--- config.mk ---
export PLATFORM = asap7
export DESIGN_NAME = note_dropper_param
export DESIGN_NICKNAME = d
export VERILOG_FILES = /design/src/rtl/note_dropper_param.sv
export SDC_FILE = /design/constraint.sdc
export NUM_CORES = 1
export LEC_CHECK = 0
export BUFFER_PORTS_ARGS = -buffer_cell BUFx2_ASAP7_75t_R
export CORE_MARGIN = 1
export CORE_UTILIZATION = 30
export CORNER = TC
export CTS_CLUSTER_DIAMETER = 8
export DETAILED_ROUTE_END_ITERATION = 7
export GPL_TIMING_DRIVEN = 0
export REMOVE_ABC_BUFFERS = 1
export SKIP_LAST_GASP = 1
export SLEW_MARGIN = 0
export SYNTH_ARGS = -nofsm -noshare
export SYNTH_HDL_FRONTEND = slang
export SYNTH_SLANG_ARGS = --single-unit
--- constraint.sdc ---
# times in ps, capacitances in fF
create_clock -name frame_clk -period 380 [get_ports frame_clk]
set_clock_uncertainty 20 [all_clocks]
set_input_delay 38 -clock frame_clk [delete_from_list [all_inputs] [get_ports frame_clk]]
set_output_delay 38 -clock frame_clk [all_outputs]
set_load 0.5 [all_outputs]
--- src/rtl/note_dropper_param.sv ---
// note_dropper_param: parametrised single-note falling-arrow engine with press-edge hits, graded scoring and miss reporting.
// Defining NOTE_DROPPER_PERFECT_EN grades hits inside [PERF_LO, PERF_HI) as perfect (grade 2); otherwise every hit is grade 1.
module note_dropper_param #(
  parameter int X_START = 500,
  parameter int Y_START = 100,
  parameter int Y_MAX = 400,
  parameter int NOTE_H = 40,
  parameter int DELAY = 2060,
  parameter int SPEED = 1,
  parameter logic [7:0] LANE_KEY = 8'h4f,
  parameter logic [7:0] START_KEY = 8'h2c,
  parameter logic [7:0] RESTART_KEY = 8'h01,
  parameter int HIT_LO = 340,
  parameter int HIT_HI = 400,
  parameter int PERF_LO = 360,
  parameter int PERF_HI = 380
) (
  input  logic       frame_clk,
  input  logic       Reset,
  input  logic [7:0] keycode,
  input  logic [7:0] keycode_second,
  output logic [9:0] dropX,
  output logic [9:0] dropY,
  output logic       visible,
  output logic       score,
  output logic [1:0] grade,
  output logic       miss
);
  localparam int CW = DELAY == 0 ? 1 : $clog2(DELAY + 1);
  localparam logic [CW-1:0] LAST = CW'(DELAY == 0 ? 0 : DELAY - 1);
`ifdef NOTE_DROPPER_PERFECT_EN
  localparam bit PERF_EN = 1'b1;
`else
  localparam bit PERF_EN = 1'b0;
`endif
  typedef enum logic [2:0] {HALTED, WAIT, FALL, HIT, MISS} state_t;
  state_t state;
  logic [CW-1:0] count;
  logic key_prev;
  logic lane;
  logic start;
  logic restart;
  logic press;
  logic [10:0] bottom;
  logic in_win;
  logic in_perf;
  assign lane = keycode == LANE_KEY || keycode_second == LANE_KEY;
  assign start = keycode == START_KEY || keycode_second == START_KEY;
  assign restart = keycode == RESTART_KEY || keycode_second == RESTART_KEY;
  assign press = lane && !key_prev;
  // bottom edge kept one bit wider than Y so an overshoot past Y_MAX cannot wrap
  assign bottom = {1'b0, dropY} + 11'(NOTE_H);
  assign in_win = bottom >= 11'(HIT_LO) && bottom < 11'(HIT_HI);
  assign in_perf = bottom >= 11'(PERF_LO) && bottom < 11'(PERF_HI);
  assign dropX = 10'(X_START);
  // note lifecycle: arm, delay, fall, then hold the hit/miss result until restart
  always_ff @(posedge frame_clk) begin
    if (Reset) begin
      state <= HALTED;
      dropY <= 10'(Y_START);
      count <= '0;
      key_prev <= 1'b0;
      score <= 1'b0;
      grade <= 2'd0;
      miss <= 1'b0;
      visible <= 1'b1;
    end else begin
      key_prev <= lane;
      case (state)
        HALTED: if (start) state <= DELAY == 0 ? FALL : WAIT;
        WAIT: begin
          count <= count + CW'(1);
          if (count == LAST) state <= FALL;
        end
        FALL: begin
          if (bottom >= 11'(Y_MAX)) begin
            state <= MISS;
            miss <= 1'b1;
            visible <= 1'b0;
          end else if (press && in_win) begin
            state <= HIT;
            score <= 1'b1;
            grade <= PERF_EN && in_perf ? 2'd2 : 2'd1;
            visible <= 1'b0;
          end else begin
            dropY <= dropY + 10'(SPEED);
          end
        end
        default: begin
          if (restart) begin
            state <= HALTED;
            dropY <= 10'(Y_START);
            count <= '0;
            score <= 1'b0;
            grade <= 2'd0;
            miss <= 1'b0;
            visible <= 1'b1;
          end
        end
      endcase
    end
  end
endmodule
--- asap7_excerpts/config.mk ---
# Some lines of asap7/config.mk
# A value set with ?= is a default, which the design's own settings replace.
export DONT_USE_CELLS          = *x1p*_ASAP7* *xp*_ASAP7*
export DONT_USE_CELLS          += SDF* ICG*
export PLACE_DENSITY ?= 0.60
export MIN_ROUTING_LAYER       ?= M2
export MIN_CLK_ROUTING_LAYER   ?= M4
export MAX_ROUTING_LAYER       ?= M7
--- asap7_excerpts/tech.lef ---
# Some lines of asap7/lef/asap7_tech_1x_201209.lef
LAYER M2
  TYPE ROUTING ;
  DIRECTION HORIZONTAL ;
  WIDTH 0.018 ;
  PITCH 0.045 0.036 ;
END M2
LAYER M3
  TYPE ROUTING ;
  DIRECTION VERTICAL ;
  PITCH 0.036 ;
  WIDTH 0.018 ;
END M3
LAYER M4
  TYPE ROUTING ;
  DIRECTION HORIZONTAL ;
  PITCH 0.048 ;
  WIDTH 0.024 ;
END M4
LAYER M5
  TYPE ROUTING ;
  DIRECTION VERTICAL ;
  PITCH 0.048 ;
  WIDTH 0.024 ;
END M5
LAYER M6
  TYPE ROUTING ;
  DIRECTION HORIZONTAL ;
  PITCH 0.064 ;
  WIDTH 0.032 ;
END M6
LAYER M7
  TYPE ROUTING ;
  DIRECTION VERTICAL ;
  PITCH 0.064 ;
  WIDTH 0.032 ;
  TYPE ROUTING ;
  DIRECTION VERTICAL ;
END M7
# Some lines of asap7/lef/asap7sc7p5t_28_R_1x_220121a.lef
SITE asap7sc7p5t
  CLASS CORE ;
  SIZE 0.054 BY 0.270 ;
END asap7sc7p5t
--- asap7_excerpts/setRC.tcl ---
# Some lines of asap7/setRC.tcl
# Resistance in kohm and capacitance in fF, per um of wire. Final timing uses extracted values instead.
set_layer_rc -layer M2 -resistance 4.62311E-02 -capacitance 1.84542E-01
set_layer_rc -layer M3 -resistance 3.63251E-02 -capacitance 1.53955E-01
set_layer_rc -layer M4 -resistance 2.03083E-02 -capacitance 1.89434E-01
set_layer_rc -layer M5 -resistance 1.93005E-02 -capacitance 1.71593E-01
set_layer_rc -layer M6 -resistance 1.18619E-02 -capacitance 1.76146E-01
set_layer_rc -layer M7 -resistance 1.25311E-02 -capacitance 1.47030E-01
set_wire_rc -signal -resistance 3.23151E-02 -capacitance 1.73323E-01
set_wire_rc -clock -resistance 5.13971E-02 -capacitance 1.44549E-01
--- asap7_excerpts/cells.lib ---
/* Parts of the Liberty data used for synthesis and timing (excerpt, values as in the source). It
   holds, for a selection of cell families, the type with the most instances after synthesis (run
   1). It also covers part of the worst setup path after layout (run 1). Some of that path's arcs
   have their delay table, in full. All files have the units and conditions of the first. Everything
   else is left out. */
/* asap7/lib/NLDM/asap7sc7p5t_AO_RVT_TT_nldm_211120.lib.gz */
library (asap7sc7p5t_AO_RVT_TT_nldm_211120) {
  delay_model : table_lookup;
  capacitive_load_unit (1,ff);
  leakage_power_unit : "1pW";
  time_unit : "1ps";
  voltage_unit : "1V";
  nom_temperature : 25;
  nom_voltage : 0.7;
  operating_conditions (PVT_0P7V_25C) {
    process : 1;
    temperature : 25;
    voltage : 0.7;
  }
  lu_table_template (delay_template_7x7_x1) {
    variable_1 : input_net_transition;
    variable_2 : total_output_net_capacitance;
  }
  cell (AOI21x1_ASAP7_75t_R) {
    area : 0.11664;
    pin (Y) {
      direction : output;
      function : "(!A1 * !B) + (!A2 * !B)";
      timing () {
        related_pin : "A2";
        timing_sense : negative_unate;
        timing_type : combinational;
        cell_rise (delay_template_7x7_x1) {
          index_1 ("5, 10, 20, 40, 80, 160, 320");
          index_2 ("0.36, 0.72, 1.44, 2.88, 5.76, 11.52, 23.04");
          values ( \
            "8.81627, 10.2534, 13.0825, 18.6841, 29.846, 52.1161, 96.6249", \
            "10.205, 11.6247, 14.4887, 20.0967, 31.2791, 53.5571, 98.0454", \
            "12.4691, 14.1163, 17.1697, 22.8172, 33.9947, 56.2696, 100.784", \
            "15.6743, 17.6764, 21.3561, 27.8388, 39.3208, 61.6117, 106.311", \
            "20.0445, 22.7222, 27.3163, 35.4464, 48.9634, 72.4076, 117.14", \
            "26.1347, 29.6034, 35.6474, 46.218, 63.007, 91.2883, 138.723", \
            "35.3782, 39.8761, 47.9934, 61.3944, 83.2175, 118.549, 175.997" \
          );
        }
      }
    }
    pin (A1) {
      direction : input;
      capacitance : 1.11252;
      rise_capacitance : 1.09883;
      fall_capacitance : 1.11252;
    }
    pin (A2) {
      direction : input;
      capacitance : 0.963289;
      rise_capacitance : 0.963289;
      fall_capacitance : 0.962465;
    }
    pin (B) {
      direction : input;
      capacitance : 1.13437;
      rise_capacitance : 1.13437;
      fall_capacitance : 1.1324;
    }
  }
}
/* asap7/lib/NLDM/asap7sc7p5t_INVBUF_RVT_TT_nldm_220122.lib.gz */
library (asap7sc7p5t_INVBUF_RVT_TT_nldm_211120) {
  cell (BUFx2_ASAP7_75t_R) {
    area : 0.0729;
    leakage_power () {
      value : 136.426;
    }
    pin (Y) {
      direction : output;
      function : "A";
    }
    pin (A) {
      direction : input;
      capacitance : 0.534279;
      rise_capacitance : 0.534279;
      fall_capacitance : 0.53423;
    }
  }
  cell (INVx1_ASAP7_75t_R) {
    area : 0.04374;
    leakage_power () {
      value : 51.1588;
    }
    pin (Y) {
      direction : output;
      function : "!A";
    }
    pin (A) {
      direction : input;
      capacitance : 0.619928;
      rise_capacitance : 0.619928;
      fall_capacitance : 0.619647;
    }
  }
}
/* asap7/lib/NLDM/asap7sc7p5t_SEQ_RVT_TT_nldm_220123.lib */
library (asap7sc7p5t_SEQ_RVT_TT_nldm_220123) {
  lu_table_template (delay_template_7x7) {
    variable_1 : input_net_transition;
    variable_2 : total_output_net_capacitance;
  }
  cell (DFFHQNx1_ASAP7_75t_R) {
    area : 0.2916;
    leakage_power () {
      value : 229.737;
    }
    pin (QN) {
      direction : output;
      function : "IQN";
      timing () {
        related_pin : "CLK";
        timing_sense : non_unate;
        timing_type : rising_edge;
        cell_fall (delay_template_7x7) {
          index_1 ("5, 10, 20, 40, 80, 160, 320");
          index_2 ("0.72, 1.44, 2.88, 5.76, 11.52, 23.04, 46.08");
          values ( \
            "45.3965, 50.6291, 58.9449, 71.3712, 92.0028, 130.155, 205.035", \
            "47.1353, 52.3665, 60.6831, 73.1098, 93.7363, 131.906, 206.78", \
            "50.4067, 55.6394, 63.9543, 76.3841, 97.0178, 135.181, 210.049", \
            "56.0443, 61.2689, 69.5821, 82.014, 102.663, 140.816, 215.688", \
            "63.7522, 69.0054, 77.3232, 89.7627, 110.403, 148.556, 223.446", \
            "74.2208, 79.4393, 87.7537, 100.194, 120.85, 159.017, 233.905", \
            "88.24, 93.4425, 101.744, 114.199, 134.848, 173.039, 247.907" \
          );
        }
      }
    }
    pin (CLK) {
      direction : input;
      capacitance : 0.474736;
      rise_capacitance : 0.474467;
      fall_capacitance : 0.474736;
    }
    pin (D) {
      direction : input;
      capacitance : 0.558822;
      rise_capacitance : 0.558822;
      fall_capacitance : 0.555706;
    }
    ff (IQN,IQNN) {
      clocked_on : "CLK";
      next_state : "!D";
    }
  }
}
/* asap7/lib/NLDM/asap7sc7p5t_SIMPLE_RVT_TT_nldm_211120.lib.gz */
library (asap7sc7p5t_SIMPLE_RVT_TT_nldm_211120) {
  lu_table_template (delay_template_7x7_x1) {
    variable_1 : input_net_transition;
    variable_2 : total_output_net_capacitance;
  }
  cell (NAND2x1_ASAP7_75t_R) {
    area : 0.08748;
    leakage_power () {
      value : 91.2355;
    }
    pin (Y) {
      direction : output;
      function : "(!A) + (!B)";
      timing () {
        related_pin : "A";
        timing_sense : negative_unate;
        timing_type : combinational;
        cell_rise (delay_template_7x7_x1) {
          index_1 ("5, 10, 20, 40, 80, 160, 320");
          index_2 ("0.72, 1.44, 2.88, 5.76, 11.52, 23.04, 46.08");
          values ( \
            "10.3771, 13.3413, 19.1228, 30.5845, 53.379, 98.8811, 189.833", \
            "12.0925, 15.154, 20.9162, 32.3863, 55.2153, 100.62, 191.583", \
            "15.7507, 18.7545, 24.5881, 36.0576, 58.8838, 104.254, 195.214", \
            "21.3315, 25.3203, 32.1452, 43.7216, 66.2966, 111.945, 202.613", \
            "29.1912, 34.8475, 43.9521, 58.3469, 81.6269, 126.7, 217.199", \
            "40.4332, 48.1528, 60.5689, 80.4883, 110.823, 157.212, 247.532", \
            "57.4361, 67.6185, 84.5849, 111.54, 153.242, 214.379, 309.309" \
          );
        }
      }
    }
    pin (A) {
      direction : input;
      capacitance : 0.990183;
      rise_capacitance : 0.990183;
      fall_capacitance : 0.953971;
    }
    pin (B) {
      direction : input;
      capacitance : 0.990331;
      rise_capacitance : 0.988843;
      fall_capacitance : 0.990331;
    }
  }
}
[Use of the excerpt's cells after synthesis (run 1)]
Instances and area
  DFFHQNx1: count 29, total area 8.456 µm²
  INVx1: count 27, total area 1.181 µm²
  NAND2x1: count 17, total area 1.487 µm²
  BUFx2: count 16, total area 1.166 µm²
  AOI21x1: count 6, total area 0.700 µm²
  other types (27): count 123, total area 12.728 µm²
  all cells: count 218, total area 25.719 µm²

[Worst setup path after layout (run 1), arc by arc]
Extracted parasitics: loads include the wires, and delays are computed at the effective capacitance, not at the whole load.
Start of the path
  path kind: register -> register
  clock arrival at the launching flip-flop: 48.5 ps
Arcs
  DFFHQNx1: timing arc CLK->QN, edge in and out rise->fall, input wire delay 0.0 ps, input transition 27.6 ps, output load 4.66 fF, arc delay 73.5 ps
  NAND2x1: timing arc A->Y, edge in and out fall->rise, input wire delay 0.5 ps, input transition 48.9 ps, output load 2.39 fF, arc delay 32.2 ps
  NOR2x1: timing arc B->Y, edge in and out rise->fall, input wire delay 0.2 ps, input transition 35.6 ps, output load 11.96 fF, arc delay 53.7 ps
  AND4x1: timing arc C->Y, edge in and out fall->fall, input wire delay 1.9 ps, input transition 94.6 ps, output load 1.48 fF, arc delay 38.8 ps
  AO221x1: timing arc B2->Y, edge in and out fall->fall, input wire delay 0.1 ps, input transition 15.3 ps, output load 6.19 fF, arc delay 51.2 ps
  OR4x1: timing arc C->Y, edge in and out fall->fall, input wire delay 0.4 ps, input transition 51.0 ps, output load 1.06 fF, arc delay 46.5 ps
  AOI21x1: timing arc A2->Y, edge in and out fall->rise, input wire delay 0.1 ps, input transition 17.3 ps, output load 0.62 fF, arc delay 13.0 ps
At the end point
  arrival: 360.7 ps
  data required time: 395.3 ps
  path slack: 34.6 ps

==> results by group, run 1 <==
Status
  • Status: finished, final reports clean

Die
  • Die area: 127 µm²
  • Row count: 33
  • Die width: 11.3 µm
  • Die Y: 11.3 µm
  • Io pins: 43
  • Initial core utilization: 31.4%
  • Placeable core area: 81.8 µm²

Worst setup path
  • CP arrival: 361 ps
  • CP Data Required Time: 395 ps
  • CP endpoint kind: flip-flop
  • Crit path from: state[0]
  • Crit path largest cell delay: 74 ps
  • Slowest cell on crit path: DFFHQNx1
  • Crit-path leading delay family: simple AND/OR/NAND/NOR gates
  • Worst-case reg-to-reg path depth: 6
  • Crit path cell chain: NAND2x1, NOR2x1, AND4x1, AO221x1, OR4x1, AOI21x1
  • FF-to-FF setup slack: 35 ps
  • Crit start category: flip-flop
  • CP Class: flip-flop to flip-flop
  • FF-to-FF End: dropY[8]
  • Worst r2r src: state[0]
  • Critical path fanouts, max: 13
  • CP bufs+invs: 0

Yosys
  • Post-synthesis xor/xnor area fraction: 1.25%
  • Post-synthesis register bit count: 29
  • Post-synthesis compound-gate area fraction: 25.2%
  • Top FF cell, synth: DFFHQNx1
  • Post-synth top area share: 32.9%
  • Most common cell in the netlist: DFFHQNx1
  • Adder-cell area share of the yosys netlist: 0%
  • Yosys warnings: 1
  • Top cells by area, synth: DFFHQNx1 (33%), NAND2x1 (5.8%), OAI21x1 (5.4%), OR3x1 (4.8%), OR4x1 (4.8%)
  • Main combinational cell family by area after synthesis: simple AND/OR/NAND/NOR gates
  • Post-synthesis instance total: 218
  • Sequential area share after synthesis: 32.9%
  • Post-synthesis async set-or-reset flop share: 0%
  • Yosys top cell by area: DFFHQNx1
  • Synth cell types: 32
  • Syn Area/Cell: 0.118 µm²
  • Most frequent cells after synthesis: DFFHQNx1 (29), INVx1 (27), NAND2x1 (17)
  • Synth Cell Area: 25.7 µm²
  • Simple-gate share of the synthesized area: 29.5%

Clocking
  • Clock sink total: 29
  • Clock root cell: BUFx2
  • CTS tree: built
  • Clock latency on the worst-skew pair: 50 ps
  • Cells resized by post-CTS repair: 0
  • CTS Hold Bufs: 1
  • Setup bufs post-CTS: 0
  • Clock tree buffer depth: 2
  • Clk slew on worst S/H paths: 30 ps
  • Cts bufs inserted: 5
  • H-tree levels: 2

Placed design
  • HPWL after detailed placement: 385 µm
  • GP Congestion: 0.525
  • I/O Buffers: 31

Worst hold path
  • Worst hold stages: 3
  • HP Start: Reset
  • Worst hold path type: input port to flip-flop
  • Worst Hold End: count[9]

Drt
  • DR vias/cell: 6.04
  • DRC Markers: 0
  • Drt initial violations: 48
  • DR WL M3: 224 µm
  • WL M2: 193 µm
  • Post-route antenna net violation count: 0
  • DR WL/cell: 1.58 µm
  • Number of iterations in the first detailed-routing pass: 3
  • DR vias: 1897
  • M4 Routed Length: 52 µm
  • DRT Wirelength: 496 µm

Power and ir drop
  • LEAKAGE: 26.4 nW
  • PwrDens: 7050 nW/µm²
  • VDD IR max: 1.48 mV

Timing
  • Setup TNS: 0 ps
  • Fmax: 2900 MHz
  • Endpoints failing setup: 0
  • Final slew viol count: 0
  • Final Hold Vio Count: 0
  • Period utilisation layout: 90.9%
  • Worst-Margin Slew: 114 ps
  • Relative slew slack: 64.5%
  • Hold_ws: 14.7 ps
  • Unrepaired setup endpoints after global routing: false
  • Fin crit period: 345 ps

Finish
  • Syn-to-layout area delta: 15.4%
  • Share of layout cells above drive strength 1: 30.2%
  • Core Util, Final: 36.3%
  • Final #Nets: 265
  • Antenna cells: 0

Global route
  • Number of global-route vias before repair: 1847
  • First-pass GRT wire length: 812 µm
  • Total gr overflow: 0
  • Largest net degree at the start of global routing: 16
  • Gr usage total: 4.96%

Flow run
  • Max Cap Viol: 0
## worst reg2reg max path, stage by stage (launching register included)
cell and delay, ps:
DFFHQNx1 74, NAND2x1 33, NOR2x1 54, AND4x1 41, AO221x1 51, OR4x1 47
AOI21x1 13
## power breakdown
part           leakage (nW)  total, mW  switching, mW  internal (mW)
combinational          19.1     0.0405         0.0230         0.0176
clock                  1.02     0.0695         0.0316         0.0378
sequential             6.31     0.0992        0.00452         0.0947
total                  26.4      0.209         0.0591          0.150
## through the flow
step                      setup WS [ps]  area, µm²  cells  total power, mW
after global placement             34.3       28.8    305            0.143
final                              34.6       29.7    314            0.209
after detailed placement           32.9       28.8    305            0.144
after floorplan                    52.3       24.6    208            0.134
after global routing               22.0       29.7    314            0.215
after CTS                          35.2       29.7    314            0.211
## layout by cell type, fill, tap and decap left out, types with 3 or more instances in the layout
cell type  count
AND2x2         5
AND3x1         7
AND4x1         3
AO21x1        13
AO32x1         3
AOI21x1        6
BUFx2         38
DFFHQNx1      29
INVx1         27
NAND2x1       17
NOR2x1         8
OA211x2        5
OA21x2         8
OAI21x1       12
OR2x2          9
OR3x1         14
OR4x1         12
OR5x1          6
TIEHIx1        6
TIELOx1        5
## per-layer routing
layer	GRT usage [%]	part of all wire [%]	up-vias
M7	0	0	-
M6	0	0	0
M5	2.21	5.0	0
M4	2.39	10	21
M3	9.10	45	89
M2	10.7	39	986
M1	-	-	801
## registers in the layout, summed over array words and instances (netlist names)
name	cells
visible	1
dropY	10
grade	1
key_prev	1
state	3
count	12
miss	1
## worst max path at each step
stage | end | slack [ps] | depth (start not counted)
after detailed placement | dropY[8] | 33 | 7
after global routing | dropY[8] | 22 | 6
final | dropY[8] | 35 | 6
after global placement | dropY[8] | 34 | 7
after floorplan | count[11] | 52 | 6
after CTS | dropY[8] | 35 | 6
## cell type report
cell class | count | area (µm²)
clock buffers | 8 | 0.846
fillers | 439 | 52.1
inverters | 28 | 1.24
multi-input cells | 140 | 14.4
flip-flops and latches | 29 | 8.46
well taps | 66 | 1.92
tie cells | 11 | 0.481
repair buffers | 32 | 2.33
## logic make-up (layout without fill, tap and decap cells)
logic type / Yosys count / after routing
compound gates: 56 / 56
xor+xnor: 2 / 2
buf+inv: 47 / 68
flops: 29 / 29
other cells: 2 / 11
simple gates: 82 / 82
Power figures use the tool's default switching activity.
==> run 2, diff against run 1 <==
--- a/config.mk
+++ b/config.mk
@@ -5,7 +5,7 @@
 export SDC_FILE = /design/constraint.sdc
 export NUM_CORES = 1
 export LEC_CHECK = 0
-export BUFFER_PORTS_ARGS = -buffer_cell BUFx2_ASAP7_75t_R
+export BUFFER_PORTS_ARGS = -buffer_cell BUFx4_ASAP7_75t_R
 export CORE_MARGIN = 1
 export CORE_UTILIZATION = 30
 export CORNER = TC
==> run 2 against run 1 <==
  * Non-clock buffer count unchanged
  * Final cell count unchanged
  * Global-route usage about the same
  * Core utilization increased by 1.0 points
  * Highest routed layer unchanged
  * Sequential share of layout area decreased by 0.79 points
  * Critical endpoint is now count[11]
  * Combinational power increased by 5%
  * Die area unchanged
  * Fmax decreased by 0.99%
  * Critical path type unchanged
==> results by group, run 2 (synthesized netlist as in run 1, its figures left out) <==
Timing
  • PnR worst setup slack: 31.1 ps (-3.47 ps)
  • Final slew viol count: 0 (unchanged)
  • Final Hold Vio Count: 0 (unchanged)
  • Unrepaired setup endpoints after global routing: false
  • Fmax: 2870 MHz (-0.99%)
  • Relative slew slack: 64.1% (-0.36 points)
  • Worst-Margin Slew: 115 ps (+1.14 ps)
  • Endpoints failing setup: 0 (unchanged)
  • Period utilisation layout: 91.8% (+0.91 points)
  • Fin crit period: 349 ps (+3.47 ps)
  • Hold_ws: 10.2 ps (-4.53 ps)
  • Setup TNS: 0 ps (unchanged)

Clocking
  • Clock sink total: 29 (unchanged)
  • Clock latency on the worst-skew pair: 52 ps (+2 ps)
  • CTS Hold Bufs: 1 (unchanged)
  • Clock tree buffer depth: 2 (unchanged)
  • Cts bufs inserted: 5 (unchanged)
  • Clk slew on worst S/H paths: 32 ps (+2 ps)
  • Clock root cell: BUFx2
  • Cells resized by post-CTS repair: 0 (unchanged)
  • H-tree levels: 2 (unchanged)
  • Setup bufs post-CTS: 0 (unchanged)
  • CTS tree: built

Placed design
  • GP Congestion: 0.524 (-0.27%)
  • I/O Buffers: 31 (unchanged)
  • HPWL after detailed placement: 380 µm (-1.4%)
  • Pre-CTS WS: 27.7 ps (-5.12 ps)

Worst setup path
  • Crit path largest cell delay: 76 ps (+3 ps)
  • Crit-path leading delay family: simple AND/OR/NAND/NOR gates
  • FF-to-FF setup slack: 31 ps (-3 ps)
  • Critical path fanouts, max: 6 (-7)
  • Worst-case reg-to-reg path depth: 6 (unchanged)
  • CP bufs+invs: 0 (unchanged)
  • Worst r2r src: count[0]
  • CP endpoint kind: flip-flop
  • CP Data Required Time: 399 ps (+4 ps)
  • Crit start category: flip-flop
  • Slowest cell on crit path: DFFHQNx1
  • Critical path's most frequent cell: OR3x1
  • CP arrival: 368 ps (+8 ps)
  • CP Class: flip-flop to flip-flop
  • FF-to-FF End: count[11]
  • Crit path cell chain: OR3x1, OR4x1, OR3x1, OR3x1, XOR2x2, AND2x2

Drt
  • Number of iterations in the first detailed-routing pass: 2 (-1)
  • DR vias/cell: 6.18 (+2.2%)
  • DR WL/cell: 1.59 µm (+0.60%)
  • WL M2: 208 µm (+7.8%)
  • DRT Wirelength: 499 µm (+0.60%)
  • Drt initial violations: 66 (+38%)
  • Post-route antenna net violation count: 0 (unchanged)
  • M4 Routed Length: 49 µm (-5.8%)
  • DRC Markers: 0 (unchanged)
  • DR WL M3: 220 µm (-1.8%)
  • DR vias: 1939 (+2.2%)

Die
  • Die Y: 11.3 µm (unchanged)
  • Die width: 11.3 µm (unchanged)
  • Placeable core area: 81.8 µm² (unchanged)
  • Die area: 127 µm² (unchanged)
  • Initial core utilization: 31.4% (unchanged)
  • Io pins: 43 (unchanged)
  • Row count: 33 (unchanged)

Power and ir drop
  • Tot Pwr: 207 µW (-1.1%)
  • PwrDens: 6780 nW/µm² (-3.8%)
  • LEAKAGE: 28.6 nW (+8.2%)
  • VDD IR max: 1.69 mV (+14%)

Flow run
  • Max Cap Viol: 0 (unchanged)

Worst hold path
  • Worst Hold End: count[9]
  • Worst hold path type: input port to flip-flop
  • Worst hold stages: 3 (unchanged)
  • HP Start: Reset

Finish
  • Most flops, register: count
  • Most common cell after layout, fill and taps aside: BUFx4
  • Max reg flops: 12 (unchanged)
  • Most frequent cells in the layout: BUFx4 (31), DFFHQNx1 (29), INVx1 (27)
  • Syn-to-layout area delta: 18.7%
  • Fillers: 432 (-1.6%)
  • Share of layout cells above drive strength 1: 30.2% (unchanged)
  • Final #Nets: 265 (unchanged)
  • Regs by FF count: count x12, dropY x10, state x3
  • Antenna cells: 0 (unchanged)

Global route
  • Gr usage total: 4.96% (about the same)
  • Number of global-route vias before repair: 1829 (-0.97%)
  • Largest net degree at the start of global routing: 16 (unchanged)
  • Total gr overflow: 0 (unchanged)
  • First-pass GRT wire length: 804 µm (-0.99%)

Status
  • Status: finished, final reports clean
-- run 2: area by class of cell --
type,count,area (µm²),share of cell area [%]
Timing Repair Buffer,32,3.24,10.6
Sequential cell,29,8.46,27.7
Clock buffer,7,0.685,2.25
Clock inverter,1,0.102,0.334
Multi-Input combinational cell,140,14.4,47.2
Tap cell,66,1.92,6.31
Tie cell,11,0.481,1.58
Inverter,28,1.24,4.06
-- run 2: through the flow --
| step | instance area, µm² | util [%] | instances |
|---|---|---|---|
| after floorplan | 24.6 | - | 208 |
| after CTS | 30.5 | 37.3 | 314 |
| final | 30.5 | 37.3 | 314 |
| after detailed placement | 29.7 | 36.3 | 305 |
| after global routing | 30.5 | 37.3 | 314 |
| after global placement | 29.7 | 36.3 | 305 |
-- run 2: per-layer routing --
metal | GRT usage, % | share of wire [%]
M6 | 0 | 0
M7 | 0 | 0
M3 | 9.00 | 44
M4 | 1.97 | 9.8
M2 | 11.3 | 42
M5 | 2.11 | 3.8
-- run 2: where the power goes --
part           internal [mW]  total, mW  switching [mW]  leakage, nW
Sequential            0.0947     0.0993         0.00465         6.31
Combinational         0.0195     0.0424          0.0229         21.4
Clock                 0.0308     0.0653          0.0345        0.912
Total                  0.145      0.207          0.0621         28.6
-- run 2: worst max path at each step --
| stage | cells past startpoint | slack [ps] | start | end |
|---|---|---|---|---|
| after floorplan | 6 | 52 | count[0] | count[11] |
| after global placement | 7 | 28 | keycode_second[3] | dropY[8] |
| after detailed placement | 7 | 28 | keycode_second[3] | dropY[8] |
| after CTS | 6 | 33 | count[0] | count[11] |
| after global routing | 6 | 25 | count[0] | count[11] |
| final | 6 | 31 | count[0] | count[11] |
-- run 2: worst reg2reg max path: stages (launching register included) --
cell,delay [ps]
DFFHQNx1,76
OR3x1,54
OR4x1,58
OR3x1,42
OR3x1,34
XOR2x2,34
AND2x2,19
==> run 3, diff against run 2 <==
--- a/config.mk
+++ b/config.mk
@@ -14,7 +14,7 @@
 export GPL_TIMING_DRIVEN = 0
 export REMOVE_ABC_BUFFERS = 1
 export SKIP_LAST_GASP = 1
-export SLEW_MARGIN = 0
+export SLEW_MARGIN = 20
 export SYNTH_ARGS = -nofsm -noshare
 export SYNTH_HDL_FRONTEND = slang
 export SYNTH_SLANG_ARGS = --single-unit
==> constraint.sdc (replaced) <==
# times in ps, capacitances in fF
create_clock -name frame_clk -period 311 [get_ports frame_clk]
set_clock_uncertainty 20 [all_clocks]
set_input_delay 31.1 -clock frame_clk [delete_from_list [all_inputs] [get_ports frame_clk]]
set_output_delay 31.1 -clock frame_clk [all_outputs]
set_load 0.5 [all_outputs]
==> run 3 against run 2 <==
  * Cell area up 7.5%
  * Via count grew 6.0%
  * Die area unchanged
  * Clock power up 23%
  * Combinational power up 55%
  * Wire length up 7.0%
  * Critical path depth unchanged
  * Critical endpoint is now count[5]
  * Global-route usage increased by 0.33 points
  * Fmax up 14%
==> results by group, run 3 (synthesized netlist as in run 1, its figures left out) <==
Placed design
  • HPWL after detailed placement: 380 µm (unchanged)
  • GP Congestion: 0.524 (unchanged)
  • Pre-CTS WS: -34.4 ps (-62.1 ps)
  • I/O Buffers: 31 (unchanged)
  • Placed instance count: 305 (unchanged)

Clocking
  • Clock tree buffer depth: 2 (unchanged)
  • Cts bufs inserted: 5 (unchanged)
  • H-tree levels: 2 (unchanged)
  • Clock root cell: BUFx2
  • Clock sink total: 29 (unchanged)
  • Clock latency on the worst-skew pair: 52 ps (about the same)
  • Clk slew on worst S/H paths: 34 ps (+2 ps)
  • CTS tree: built

Timing
  • Relative slew slack: 76.1% (+12 points)
  • PnR worst setup slack: 4.99 ps (-26.2 ps)
  • Final slew viol count: 0 (unchanged)
  • Final Hold Vio Count: 0 (unchanged)
  • Fmax: 3270 MHz (+14%)
  • Fin crit period: 306 ps (-42.8 ps)
  • Endpoints failing setup: 0 (unchanged)
  • Setup TNS: 0 ps (unchanged)
  • Period utilisation layout: 98.4% (+6.6 points)
  • Worst-Margin Slew: 76.4 ps (-38.4 ps)
  • Unrepaired setup endpoints after global routing: false

Drt
  • DRT Wirelength: 534 µm (+7.0%)
  • DRC Markers: 0 (unchanged)
  • Number of iterations in the first detailed-routing pass: 4 (+2)
  • DR WL/cell: 1.58 µm (-0.88%)
  • Post-route antenna net violation count: 0 (unchanged)
  • Drt initial violations: 46 (-30%)
  • DR vias: 2056 (+6.0%)
  • DR vias/cell: 6.06 (-1.8%)

Die
  • Row count: 33 (unchanged)
  • Die Y: 11.3 µm (unchanged)
  • Placeable core area: 81.8 µm² (unchanged)
  • Die width: 11.3 µm (unchanged)
  • Die area: 127 µm² (unchanged)
  • Io pins: 43 (unchanged)
  • Initial core utilization: 31.4% (unchanged)

Global route
  • Largest net degree at the start of global routing: 16 (unchanged)
  • Gr usage total: 5.29% (+0.33 points)
  • First-pass GRT wire length: 857 µm (+6.6%)
  • Number of global-route vias before repair: 1912 (+4.5%)
  • Total gr overflow: 0 (unchanged)

Worst setup path
  • FF-to-FF setup slack: 5 ps (-26 ps)
  • Slowest cell on crit path: DFFHQNx1
  • CP endpoint kind: flip-flop
  • CP Data Required Time: 330 ps (-69 ps)
  • Crit path cell chain: NAND2x1, OR2x2, AO32x2, OR4x1, XNOR2x2, AND2x2
  • CP arrival: 325 ps (-43 ps)
  • Critical path fanouts, max: 10 (+4)
  • CP Class: flip-flop to flip-flop
  • Crit path largest cell delay: 67 ps (-9 ps)
  • Crit start category: flip-flop

Worst hold path
  • Worst hold path type: input port to flip-flop

Finish
  • Max reg flops: 12 (unchanged)
  • Regs by FF count: count x12, dropY x10, state x3
  • Final #Nets: 290 (+9.4%)
  • Share of layout cells above drive strength 1: 38.1% (+7.9 points)
  • Syn-to-layout area delta: 27.6%
  • Most frequent cells in the layout: BUFx4 (31), DFFHQNx1 (28), INVx1 (27)
  • Most common cell after layout, fill and taps aside: BUFx4
  • Fin cells: 339 (+8.0%)
  • Most flops, register: count
  • Antenna cells: 0 (unchanged)

Power and ir drop
  • VDD IR max: 2.07 mV (+23%)
  • PwrDens: 8060 nW/µm² (+19%)
  • LEAKAGE: 33.7 nW (+18%)
  • Tot Pwr: 264 µW (+28%)

Flow run
  • Max Cap Viol: 0 (unchanged)

Status
  • Status: finished, final reports clean
[run 3: changes by cell type in the layout (fill, tap and decap cells not counted), sizes merged]
cell | before | now
BUF | 39 | 64
[run 3: final cells by class]
cell class                 count  area (µm²)
timing repair buffer          57        5.42
tie                           11       0.481
fill                         429        49.0
multi-input combinational    140        14.5
clock inverter                 1       0.102
sequential                    29        8.47
tap                           66        1.92
clock buffer                   7       0.685
inverter                      28        1.24
[run 3: worst max-delay path: cells and delay by family (launching register included)]
family | cells | cell delay [ps]
AO/OA/AOI/OAI | 1 | 54
XOR/XNOR | 1 | 31
AND/OR/NAND/NOR | 4 | 120
flip-flops | 1 | 67
[run 3: worst paths after layout]
check            from  endpoint  cells after the start
max          state[2]  count[5]                      6
min             Reset  count[7]                      3
max reg2reg  state[2]  count[5]                      6
min reg2reg  grade[0]  grade[0]                      1
[run 3: layer usage]
layer	wire length, µm	GRT usage, %	part of all wire [%]	vias to the layer above
M1	-	-	-	851
M2	213	11.7	40	1078
M3	247	9.99	46	103
M4	53	2.13	9.9	24
M5	20	2.11	3.7	0
M6	0	0	0	0
M7	0	0	0	-
[run 3: metrics by stage]
stage | area (µm²) | util [%] | hold slack (ps)
after CTS | 32.0 | 39.1 | 1.49
after floorplan | 24.6 | - | 5.81
after global placement | 29.7 | 36.3 | 33.4
after global routing | 32.8 | 40.1 | 0.985
final | 32.8 | 40.1 | 3.21
after detailed placement | 29.7 | 36.3 | 33.9
[run 3: what timing repair did]
action | 4_1_cts | 5_1_grt
setup endpoints to repair | 19 | 6
pin swaps | 2 | 3
hold buffers | 1 | 0
cloned | 0 | 0
setup buffers | 16 | 9
endpoints found under the hold margin | 5 | 0
gates resized for setup | 2 | 2
[run 3: power breakdown]
part / total [mW] / internal, mW / leakage (nW) / switching, mW
sequential: 0.119 / 0.116 / 6.36 / 0.00294
clock: 0.0802 / 0.0376 / 0.912 / 0.0426
combinational: 0.0657 / 0.0321 / 26.4 / 0.0336
